==> src/rtl/cdb_arbiter.sv <==
// cdb_arbiter
// Shares the single Common Data Bus among the functional units of the
// out-of-order core. Each FU hands over a completed destination
// physical-register tag through a valid/ready handshake into a one-entry
// holding slot. A round-robin arbiter then broadcasts one tag per cycle on a
// registered CDB output that feeds the map table, reservation stations and ROB.
//
// Build option:
//   CDB_FIXED_PRIO_EN  defined   -> fixed priority, lowest-index full slot wins
//                                   (no rotating pointer; high FUs may starve)
//                      undefined -> round-robin starting after the last winner
//
// Ports:
//   clock      in   clock, all state updates on posedge
//   reset      in   synchronous, active-high reset (overrides everything)
//   flush      in   synchronous squash of all held completions
//   fu_valid   in   [NUM_FU]          FU i presents a completed tag
//   fu_tag     in   [NUM_FU*PREG_W]   tag of FU i at [i*PREG_W +: PREG_W]
//   fu_ready   out  [NUM_FU]          holding slot i can accept this cycle
//   cdb_valid  out  broadcast valid this cycle
//   cdb_tag    out  [PREG_W+2]        {valid, phys reg, ready}; zero when idle
//   cdb_src    out  [clog2(NUM_FU)]   FU index of the current broadcast

`ifndef PHYS_REG_SZ
`define PHYS_REG_SZ 64
`endif

module cdb_arbiter #(
    parameter int NUM_FU = 4,
    parameter int PREG_W = $clog2(`PHYS_REG_SZ)
) (
    input  logic                       clock,
    input  logic                       reset,
    input  logic                       flush,
    input  logic [NUM_FU-1:0]          fu_valid,
    input  logic [NUM_FU*PREG_W-1:0]   fu_tag,
    output logic [NUM_FU-1:0]          fu_ready,
    output logic                       cdb_valid,
    output logic [PREG_W+1:0]          cdb_tag,
    output logic [$clog2(NUM_FU)-1:0]  cdb_src
);

    localparam int                SRC_W    = $clog2(NUM_FU);
    localparam logic [SRC_W:0]    NUM_FU_X = (SRC_W+1)'(NUM_FU);
    localparam logic [SRC_W-1:0]  LAST_IDX = SRC_W'(NUM_FU - 1);

    logic [NUM_FU-1:0]  hold_valid_q, hold_valid_d;
    logic [PREG_W-1:0]  hold_tag_q [NUM_FU];
    logic [PREG_W-1:0]  hold_tag_d [NUM_FU];
    logic               cdb_valid_q, cdb_valid_d;
    logic [PREG_W+1:0]  cdb_tag_q, cdb_tag_d;
    logic [SRC_W-1:0]   cdb_src_q, cdb_src_d;

    logic [NUM_FU-1:0]  grant;
    logic [NUM_FU-1:0]  accept;
    logic               gnt_any;
    logic [SRC_W-1:0]   gnt_idx;
    logic [SRC_W-1:0]   scan_base;

`ifdef CDB_FIXED_PRIO_EN
    assign scan_base = '0;
`else
    logic [SRC_W-1:0]   rr_ptr_q, rr_ptr_d;
    assign scan_base = rr_ptr_q;
`endif

    // Scan slots starting at scan_base, wrapping modulo NUM_FU; first full
    // slot wins. The wrap is an explicit subtract so non-power-of-two
    // NUM_FU also works.
    always_comb begin
        logic [SRC_W:0] pos;
        pos     = '0;
        grant   = '0;
        gnt_any = 1'b0;
        gnt_idx = '0;
        for (int k = 0; k < NUM_FU; k++) begin
            pos = {1'b0, scan_base} + (SRC_W+1)'(k);
            if (pos >= NUM_FU_X) begin
                pos = pos - NUM_FU_X;
            end
            if (!gnt_any && hold_valid_q[pos[SRC_W-1:0]]) begin
                gnt_any                = 1'b1;
                gnt_idx                = pos[SRC_W-1:0];
                grant[pos[SRC_W-1:0]]  = 1'b1;
            end
        end
    end

    // Ready comes from registered state only; the grant term lets a slot
    // that drains this cycle refill on the same edge (1 tag/cycle per FU).
    assign fu_ready = ~hold_valid_q | grant;
    assign accept   = fu_valid & fu_ready;

    always_comb begin
        hold_valid_d = hold_valid_q;
        hold_tag_d   = hold_tag_q;
        cdb_valid_d  = 1'b0;
        cdb_tag_d    = '0;
        cdb_src_d    = cdb_src_q;
`ifndef CDB_FIXED_PRIO_EN
        rr_ptr_d     = rr_ptr_q;
`endif
        if (flush) begin
            // Squash: drop held tags, suppress the broadcast and any accept.
            hold_valid_d = '0;
        end else begin
            for (int i = 0; i < NUM_FU; i++) begin
                if (accept[i]) begin
                    hold_valid_d[i] = 1'b1;
                    hold_tag_d[i]   = fu_tag[i*PREG_W +: PREG_W];
                end else if (grant[i]) begin
                    hold_valid_d[i] = 1'b0;
                end
            end
            if (gnt_any) begin
                cdb_valid_d = 1'b1;
                cdb_tag_d   = {1'b1, hold_tag_q[gnt_idx], 1'b1};
                cdb_src_d   = gnt_idx;
`ifndef CDB_FIXED_PRIO_EN
                rr_ptr_d    = (gnt_idx == LAST_IDX) ? '0 : gnt_idx + 1'b1;
`endif
            end
        end
    end

    always_ff @(posedge clock) begin
        if (reset) begin
            hold_valid_q <= '0;
            for (int i = 0; i < NUM_FU; i++) begin
                hold_tag_q[i] <= '0;
            end
            cdb_valid_q  <= 1'b0;
            cdb_tag_q    <= '0;
            cdb_src_q    <= '0;
`ifndef CDB_FIXED_PRIO_EN
            rr_ptr_q     <= '0;
`endif
        end else begin
            hold_valid_q <= hold_valid_d;
            for (int i = 0; i < NUM_FU; i++) begin
                hold_tag_q[i] <= hold_tag_d[i];
            end
            cdb_valid_q  <= cdb_valid_d;
            cdb_tag_q    <= cdb_tag_d;
            cdb_src_q    <= cdb_src_d;
`ifndef CDB_FIXED_PRIO_EN
            rr_ptr_q     <= rr_ptr_d;
`endif
        end
    end

    assign cdb_valid = cdb_valid_q;
    assign cdb_tag   = cdb_tag_q;
    assign cdb_src   = cdb_src_q;

endmodule

==> config.mk <==
export PLATFORM = asap7
export DESIGN_NAME = cdb_arbiter
export DESIGN_NICKNAME = d
export VERILOG_FILES = /design/src/rtl/cdb_arbiter.sv
export SDC_FILE = /design/constraint.sdc
export NUM_CORES = 1
export LEC_CHECK = 0
export BUFFER_PORTS_ARGS = -buffer_cell BUFx2_ASAP7_75t_R
export CORE_UTILIZATION = 55
export CORNER = BC
export DETAILED_ROUTE_END_ITERATION = 12
export PLACE_DENSITY = 0.8
export SYNTH_ARGS = -nofsm -noshare
export SYNTH_HDL_FRONTEND = slang
export SYNTH_SLANG_ARGS = --single-unit
==> constraint.sdc <==
# times in ps, capacitances in fF
create_clock -name clock -period 227 [get_ports clock]
set_clock_uncertainty 5 [all_clocks]
set_input_delay 34.05 -clock clock [delete_from_list [all_inputs] [get_ports clock]]
set_output_delay 34.05 -clock clock [all_outputs]
set_load 3 [all_outputs]
==> impl_metrics.tcl, run 1 <==
set metrics [dict create \
    floorplan.initialDensity_pct 56.9 \
    timing.hold.worst_endpoint "hold_valid_q[2]$_SDFFE_PP0P_" \
    result_of_the_run "complete, no violations" \
    wirelength_m2_microns 201 \
    setup.worst_path.class "reg2out" \
    min-delay-start "fu_valid[2]" \
    yosys-top-cells-count "DFFHQNx1 (39), OA211x2 (38), INVx1 (30)" \
    routed_via_density 6.46 \
    period_needed_ps 221 \
    vias 2145 \
    syn_inst_count 224 \
    rows 27 \
    synth_top_cells_by_area "DFFHQNx1 (37%), OA211x2 (14%), AO211x2 (9.1%)" \
    tritoncts_clock_tree "built" \
    topRoutingLayerUsed "M5" \
    endpoint_of_the_worst_slack_reg_to_reg_timing_path "cdb_tag[3]$_SDFF_PP0_" \
    gp_congestion 0.517 \
    slew-limit-headroom_pct 67.1 \
    post-route-drc-count 0 \
    syn_area_per_cell_sq_um 0.137 \
    routed-wl-m4_microns 49 \
    p_per_area_nw_per_um2 16300 \
    timing.fmax_mhz 4530 \
    worstSetupStartpointType "register" \
    timing.hold.worst_path_depth 2 \
    firstDrtPassIters 3 \
    io_pins 46 \
    critPathArrivalTime_ps 182 \
    post_dp_cell_area_sq_um 34.4 \
    seq_area_frac_synth_pct 37.1 \
    power_leakage_uw 0.0216 \
    route.antenna.remaining_nets 0 \
    dp_hpwl_microns 419 \
    drt_wl_total_microns 554 \
    hp-class "in2reg" \
    reg2regPathDepth 7 \
    cts-htree-levels 2 \
    finalWorstSetupSlack_ps 6.07 \
    postSynthRegisterBits 39 \
    core_area_sq_um 53.9 \
    layout_worst_path_cycle_share_pct 97.3 \
    worst_slew_pin_slew_ps 105 \
    final_core_util_pct 67.7 \
    setup_violations 0 \
    die_h_microns 9.47 \
    grt_pass1_wl_microns 882 \
    post_route_cells_drive_above_1_share_pct 55.4 \
    final.fill_count 278 \
    finish.instance_area_sq_um 36.5 \
    route.m3.wl_microns 273 \
    ctsRootBufferMaster "BUFx2" \
    num-nets-final 308 \
    post-synth-top-area-cell "DFFHQNx1" \
    synth_fp_nets 255 \
    insertion_delay_ps 40 \
    drt_iter0_markers 50 \
    worst_ir_drop_vdd_v 0.00300 \
    required_ps 188 \
    share_of_synthesized_flip_flops_with_an_asynchronous_set_or_reset_pct 0 \
    critical_path.max_fanout 8 \
    post_synthesis_instance_area_sq_um 30.7 \
    groute.usage.overall_pct 7.79 \
    antenna_fix_cells 0 \
    numCtsBuffers 5 \
    ys.warnings.count 1 \
    synth_cell_types 28 \
    cts.path.max_buffers 2 \
    report.final.hold_viol_count 0 \
    floorplan.die_area_sq_um 89.6 \
    cap_viol_max_count 0 \
    finalPower_uw 596 \
    grt_pass1_vias 2127 \
    critical_path.reg2reg.startpoint "rr_ptr_q[1]$_SDFFE_PP0P_" \
    clk_pin_slew_ps 28 \
    synth_most_common_cell "DFFHQNx1" \
    synthDominantCellAreaShare_pct 37.1 \
    largest_net_degree_at_the_start_of_global_routing 28 \
    die_width_microns 9.47 \
    grt-ovfl-total 0 \
    syn2layout_area_growth_pct 19.0 \
    port_buffers 45 \
    synth_flop_cell "DFFHQNx1" \
    ff2ff_setup_slack_ps 15 \
    totalNegativeSetupSlack_ps 0 \
    tritoncts_num_sinks 39 \
    crit_path_end_kind "output port" \
    finalMaxSlewViolations 0 \
    drt_wl_cell_microns 1.67 \
    post-place-ws_ps 22.2 \
]
per-layer routing:
metal / vias to the layer above / track usage, %
M6: 0 / 0
M5: 0 / 3.58
M1: 896 / -
M4: 32 / 3.28
M2: 1113 / 15.5
M7: - / 0
M3: 104 / 15.7
per-stage QoR:
stage / hold slack (ps) / cells
floorplan: 33.9 / 224
global placement: 45.4 / 311
detailed placement: 45.9 / 311
CTS: 1.95 / 321
global route: 1.42 / 332
finish: 3.85 / 332
flip-flops by register name (all words and copies together), names as in the netlist:
register,count
cdb_src,2
rr_ptr_q,2
hold_valid_q,4
cdb_tag,7
hold_tag_q,24
cell usage in the layout, fill, tap and decap left out, drive strengths merged, types with 2 or more instances in the layout:
master,n
NOR2,4
AO21,12
OA21,5
DFFHQN,39
OA211,38
INV,33
NAND2,22
BUF,70
AO221,2
OAI21,3
AOI21,15
AO211,12
AND2,7
AO22,8
kinds of logic (layout without fill, tap and decap cells):
family                 count (synthesis)  in the layout  share of synthesized area [%]
buffers and inverters                 49            103                           9.80
and+or+nand+nor                       38             38                           11.2
AOI/OAI and AO/OA                     98             98                           41.9
DFF                                   39             39                           37.1
timing repair:
action,CTS,global route
endpoints found under the hold margin,0,1
hold buffers,0,1
setup buffers,2,10
resized for setup,5,3
pin swaps,0,1
endpoints found under the setup margin,4,4
worst max-delay path, stage by stage, from the launching register on:
cell and delay, ps:
DFFHQNx2 57, INVx1 19, OA21x2 21, AND3x1 21
INVx1 6, BUFx2 16
where the power goes:
| part | switching, uW | internal, uW |
|---|---|---|
| Clock | 88.5 | 72.5 |
| Sequential | 13.7 | 278 |
| Combinational | 70.1 | 73.3 |
how the worst max path moves through the flow:
stage                            startpoint                     to
4_1_cts            rr_ptr_q[0]$_SDFFE_PP0P_            fu_ready[2]
3_3_place_gp       rr_ptr_q[1]$_SDFFE_PP0P_  cdb_tag[1]$_SDFF_PP0_
5_1_grt        hold_valid_q[0]$_SDFFE_PP0P_            fu_ready[3]
3_5_place_dp       rr_ptr_q[1]$_SDFFE_PP0P_  cdb_tag[6]$_SDFF_PP0_
6_report           rr_ptr_q[0]$_SDFFE_PP0P_            fu_ready[2]
2_1_floorplan  hold_valid_q[0]$_SDFFE_PP0P_  cdb_tag[5]$_SDFF_PP0_
layout make-up:
class                   count  area [sq um]  share of cell area (%)
clock buffers               7         0.714                    1.96
clock inverters             1        0.0729                   0.200
inverters                  32          1.44                    3.96
multi-input cells         136          16.4                    44.9
flip-flops and latches     39          11.4                    31.3
well taps                  54          1.57                    4.31
repair buffers             63          4.88                    13.4
(Power assumes the default switching activity.)
==> run 2, diff against run 1 <==
Clock period 227 ps to 210 ps, I/O delays scaled along.
==> run 2 against run 1 <==
  * The run now ends with negative setup slack unresolved
  * Power grew 5.7%
  * Worst hold slack got worse by 2.5 ps
  * Via count grew 5.0%
  * Clock power down 4%
  * Register-to-register slack worse by 10 ps
  * Critical path depth grew 1
  * Routed wire length up 5.2%
  * Design area rose by 1.4%
  * Critical endpoint is now fu_ready[1]
==> impl_metrics.tcl, run 2 (synthesized netlist as in run 1, its figures left out) <==
set metrics [dict create \
    result_of_the_run "finished with violations" \
    failed_checks "negative setup slack" \
    finalWorstSetupSlack_ps -2.85 \
    post-route-drc-count 0 \
    syn2layout_area_growth_pct 20.7 \
    worstSetupStartpointType "register" \
    floorplan.die_area_sq_um 89.6 \
    firstDrtPassIters 4 \
    grt-ovfl-total 0 \
    drt_wl_cell_microns 1.73 \
    critical_path.max_fanout 9 \
    cap_viol_max_count 0 \
    drt_wl_total_microns 583 \
    crit_path_end_kind "output port" \
    vias 2252 \
    report.final.hold_viol_count 0 \
    dp_hpwl_microns 423 \
    largest_register_ffs 24 \
    routed-wl-m4_microns 46 \
    largest_net_degree_at_the_start_of_global_routing 28 \
    required_ps 174 \
    route.antenna.remaining_nets 0 \
    antenna_fix_cells 0 \
    worst_ir_drop_vdd_v 0.00409 \
    cts-htree-levels 2 \
    finalPower_uw 630 \
    core_area_sq_um 53.9 \
    tritoncts_clock_tree "built" \
    setup_violations 2 \
    post-place-ws_ps 16.2 \
    layout.cells.non_filler 337 \
    cell_by_cell_listing_of_the_critical_path "BUFx6f > OA21x2 > OA22x2 > NOR2x1 > INVx1 > BUFx3" \
    power_leakage_uw 0.0224 \
    hp-class "in2reg" \
    numCtsBuffers 5 \
    gp_congestion 0.519 \
    floorplan.initialDensity_pct 56.9 \
    post_route_cells_drive_above_1_share_pct 55.8 \
    num-nets-final 313 \
    slew-limit-headroom_pct 66.9 \
    drt_iter0_markers 45 \
    hold_slack_ps 1.38 \
    insertion_delay_ps 39 \
    io_pins 46 \
    crit_path_max_incr_delay_ps 46 \
    route.m3.wl_microns 293 \
    placed_cells_incl_taps 315 \
    ctsRootBufferMaster "BUFx2" \
    timing.fmax_mhz 4700 \
    slowest_stage "DFFHQNx1" \
    layout_worst_path_cycle_share_pct 101 \
    rows 27 \
    setup.worst_path.class "reg2out" \
    most-common-layout-cells "BUFx2 (50), OA211x2 (38), DFFHQNx1 (36)" \
    cts.path.max_buffers 2 \
    die_h_microns 9.47 \
    worst_slew_pin_slew_ps 106 \
    wirelength_m2_microns 210 \
    final.fill_count 285 \
    port_buffers 45 \
    final_common_cell "BUFx2" \
    grt_pass1_vias 2111 \
    tritoncts_num_sinks 39 \
    p_per_area_nw_per_um2 17000 \
    routed_via_density 6.68 \
    max_flop_register "hold_tag_q" \
    die_width_microns 9.47 \
    critPathArrivalTime_ps 176 \
    finalMaxSlewViolations 0 \
    grt_pass1_wl_microns 935 \
    clk_pin_slew_ps 27 \
    groute.usage.overall_pct 8.23 \
    period_needed_ps 213 \
    rsz_0062_raised_after_global_routing "yes" \
]
==> run 2: critical path, delay by kind of cell, from the launching register on <==
family / cells / cell delay [ps]
flip-flops: 1 / 46
buffers and inverters: 3 / 41
AO/OA/AOI/OAI: 2 / 39
AND/OR/NAND/NOR: 1 / 10
==> run 2: area by class of cell <==
cell class	instances	area, sq um	area share (%)
repair buffers	68	5.54	15.0
flip-flops and latches	39	11.4	30.8
well taps	54	1.57	4.25
clock buffers	8	0.671	1.81
inverters	32	1.43	3.86
multi-input cells	136	16.4	44.3
==> run 2: repair_timing <==
item,CTS,global route
gates cloned,0,0
resized for setup,10,0
setup endpoints to repair,4,3
hold buffers,0,1
pin swaps,2,0
setup buffers,7,6
endpoints found under the hold margin,0,1
==> run 2: metrics by stage <==
step / instance area, sq um / TNS, ps / utilization [%]
floorplan: 30.7 / 0 / -
global placement: 34.8 / 0 / 64.6
detailed placement: 34.8 / 0 / 64.6
CTS: 36.4 / -0.763 / 67.5
global route: 37.0 / -13.9 / 68.6
finish: 37.0 / -4.68 / 68.6
==> run 2: layer usage <==
layer  vias to the layer above  GRT usage, %  part of all wire, %
M7                           -             0                    0
M6                           0             0                    0
M5                           0          3.72                  5.7
M4                          31          2.73                  7.9
M3                         113          16.8                   50
M2                        1202          16.9                   36
M1                         906             -                    -
==> run 2: power by group <==
part	leakage, uW	switching [uW]	internal, uW
clock network	0.000435	92.6	61.1
registers	0.00646	12.1	300
logic	0.0155	80.2	83.8
==> run 2: path summary, 6_finish.rpt <==
path	start	to	slack, ps	cells past startpoint
setup / recovery	rr_ptr_q[1]$_SDFFE_PP0P_	fu_ready[1]	-3	6
hold / removal	fu_valid[1]	hold_valid_q[1]$_SDFFE_PP0P_	1	2
setup reg to reg	rr_ptr_q[0]$_SDFFE_PP0P_	cdb_tag[5]$_SDFF_PP0_	4	7
hold reg to reg	hold_tag_q[2]$_SDFFE_PP0P_	cdb_tag[3]$_SDFF_PP0_	45	2
==> run 3, diff against run 2 <==
Settings changed: BUFFER_PORTS_ARGS -buffer_cell BUFx2_ASAP7_75t_R to default, DONT_BUFFER_PORTS from default to 1, PLACE_DENSITY 0.8 to 0.73.
==> run 3 against run 2 <==
  * The run still ends with negative setup slack unresolved
  * Combinational power down 3%
  * Power up 6.9%
  * Non-clock buffer count down 21
  * Sequential power about the same
  * Clock power up 31%
  * Routed wire length down 2.2%
  * Largest power group unchanged
  * Global-route usage down 0.45 points
==> impl_metrics.tcl, run 3 (synthesized netlist as in run 1, its figures left out) <==
set metrics [dict create \
    cap_viol_max_count 0 \
    multi_input_area_sq_um 16.5 \
    port_buffers 0 \
    post-place-ws_ps 17.6 \
    hold_slack_ps 3.69 \
    firstDrtPassIters 3 \
    finalWorstSetupSlack_ps -4.37 \
    p_int_uw 482 \
    vias 2164 \
    groute.usage.overall_pct 7.78 \
    num-nets-final 292 \
    die_width_microns 9.47 \
    worst_slew_pin_slew_ps 106 \
    route.antenna.remaining_nets 0 \
    power.share.clock_pct 29.8 \
    m3_usage_pct 14.9 \
    cts-htree-levels 2 \
    result_of_the_run "finished with violations" \
    die_h_microns 9.47 \
    antenna_fix_cells 0 \
    setup.worst_path.class "reg2out" \
    seq_power_share_pct 46.5 \
    critPathArrivalTime_ps 178 \
    crit_path_end_kind "output port" \
    critical_path.max_fanout 5 \
    tritoncts_clock_tree "built" \
    m4_use_gr_pct 3.89 \
    report.final.hold_viol_count 0 \
    syn2layout_area_growth_pct 16.9 \
    post_dp_cell_area_sq_um 31.5 \
    period_needed_ps 214 \
    rsz_0062_raised_after_global_routing "yes" \
    grt_pass1_wl_microns 881 \
    drt_wl_total_microns 570 \
    insertion_delay_ps 41 \
    rows 27 \
    setup_violations 1 \
    busiest_layer "M2" \
    final.fill_count 284 \
    worst_ir_drop_vdd_v 0.00459 \
    routed_via_density 6.85 \
    finish.instance_area_sq_um 35.8 \
    hp-class "in2reg" \
    layout.area.seq_sq_um 11.4 \
    required_ps 174 \
    post-route-drc-count 0 \
    power_leakage_uw 0.0214 \
    final_core_util_pct 66.5 \
    io_pins 46 \
    slew-limit-headroom_pct 66.8 \
    finalMaxSlewViolations 0 \
    largest_register_ffs 24 \
    cts.path.max_buffers 2 \
    ctsRootBufferMaster "BUFx2" \
    post_route_cells_drive_above_1_share_pct 54.2 \
    grt_pass1_vias 1941 \
    dp_hpwl_microns 421 \
    largest_net_degree_at_the_start_of_global_routing 28 \
    failed_checks "negative setup slack" \
    final_common_cell "OA211x2" \
    clk_pin_slew_ps 29 \
    most-common-layout-cells "OA211x2 (38), DFFHQNx1 (35), INVx1 (28)" \
    tritoncts_num_sinks 39 \
    grt-ovfl-total 0 \
    timing.fmax_mhz 4660 \
    floorplan.die_area_sq_um 89.6 \
    numCtsBuffers 5 \
    power.switching_fraction_pct 28.4 \
    switching_power_uw 191 \
    worstSetupStartpointType "register" \
    drt_wl_cell_microns 1.80 \
    groute.layer.m2.usage_pct 16.0 \
    p_per_area_nw_per_um2 18800 \
    floorplan.initialDensity_pct 56.9 \
    core_area_sq_um 53.9 \
    max_flop_register "hold_tag_q" \
    drt_iter0_markers 37 \
    p_comb_share_pct 23.6 \
    gp_congestion 0.519 \
    layout_worst_path_cycle_share_pct 102 \
]
==> run 3: changes by cell type in the layout (fill, tap and decap cells not counted), sizes merged <==
cell | previous run | this run
BUF | 76 | 53
INV | 32 | 34
==> run 3: cell type report <==
type / instances / share of cell area [%]
clock buffer: 6 / 2.24
clock inverter: 2 / 0.407
inverter: 32 / 4.07
multi-input combinational: 136 / 46.1
sequential: 39 / 31.9
tap: 54 / 4.39
timing repair buffer: 47 / 10.9
==> run 3: stage by stage <==
step / std cells / setup TNS (ps) / power (uW)
2_1_floorplan: 224 / 0 / 445
3_3_place_gp: 270 / 0 / 451
3_5_place_dp: 270 / 0 / 453
4_1_cts: 301 / -13.0 / 658
5_1_grt: 316 / -14.6 / 689
6_report: 316 / -4.37 / 673
==> run 3: final timing paths <==
kind                            slack (ps)                       start  cells past startpoint                        to
worst min-delay path                     4                       flush                      3  rr_ptr_q[0]$_SDFFE_PP0P_
worst max-delay path                    -4    rr_ptr_q[1]$_SDFFE_PP0P_                      5               fu_ready[2]
worst max register to register          10    rr_ptr_q[1]$_SDFFE_PP0P_                      7     cdb_tag[6]$_SDFF_PP0_
worst min register to register          43  hold_tag_q[4]$_SDFFE_PP0P_                      2     cdb_tag[5]$_SDFF_PP0_
==> run 3: power by group through the flow <==
stage / Sequential, uW / Clock (uW) / Combinational [uW]
after detailed placement: 325 / 0 / 128
after global routing: 314 / 210 / 165
after CTS: 314 / 202 / 142
final: 313 / 201 / 159
after global placement: 325 / 0 / 126
after floorplan: 321 / 0 / 125
==> run 3: routing by layer <==
metal	vias to the layer above	wire [microns]	part of all wire [%]
M6	0	0	0
M3	138	274	48
M2	1129	200	35
M4	33	65	11
M1	864	-	-
M5	0	29	5.1
M7	-	0	0
==> run 3: what timing repair did <==
| item | 4_1_cts | 5_1_grt |
|---|---|---|
| setup endpoints to repair | 4 | 4 |
| hold endpoints to repair | 18 | 0 |
| pin swaps | 1 | 2 |
| setup buffers | 2 | 15 |
| gates resized for setup | 10 | 4 |
| hold buffers | 21 | 0 |
==> run 3: critical path, stage by stage (launching register included) <==
cell and delay [ps]:
DFFHQNx2 54, BUFx4f 20, NAND2x1 10, AO21x2 17, AND3x1 25, INVx2 10
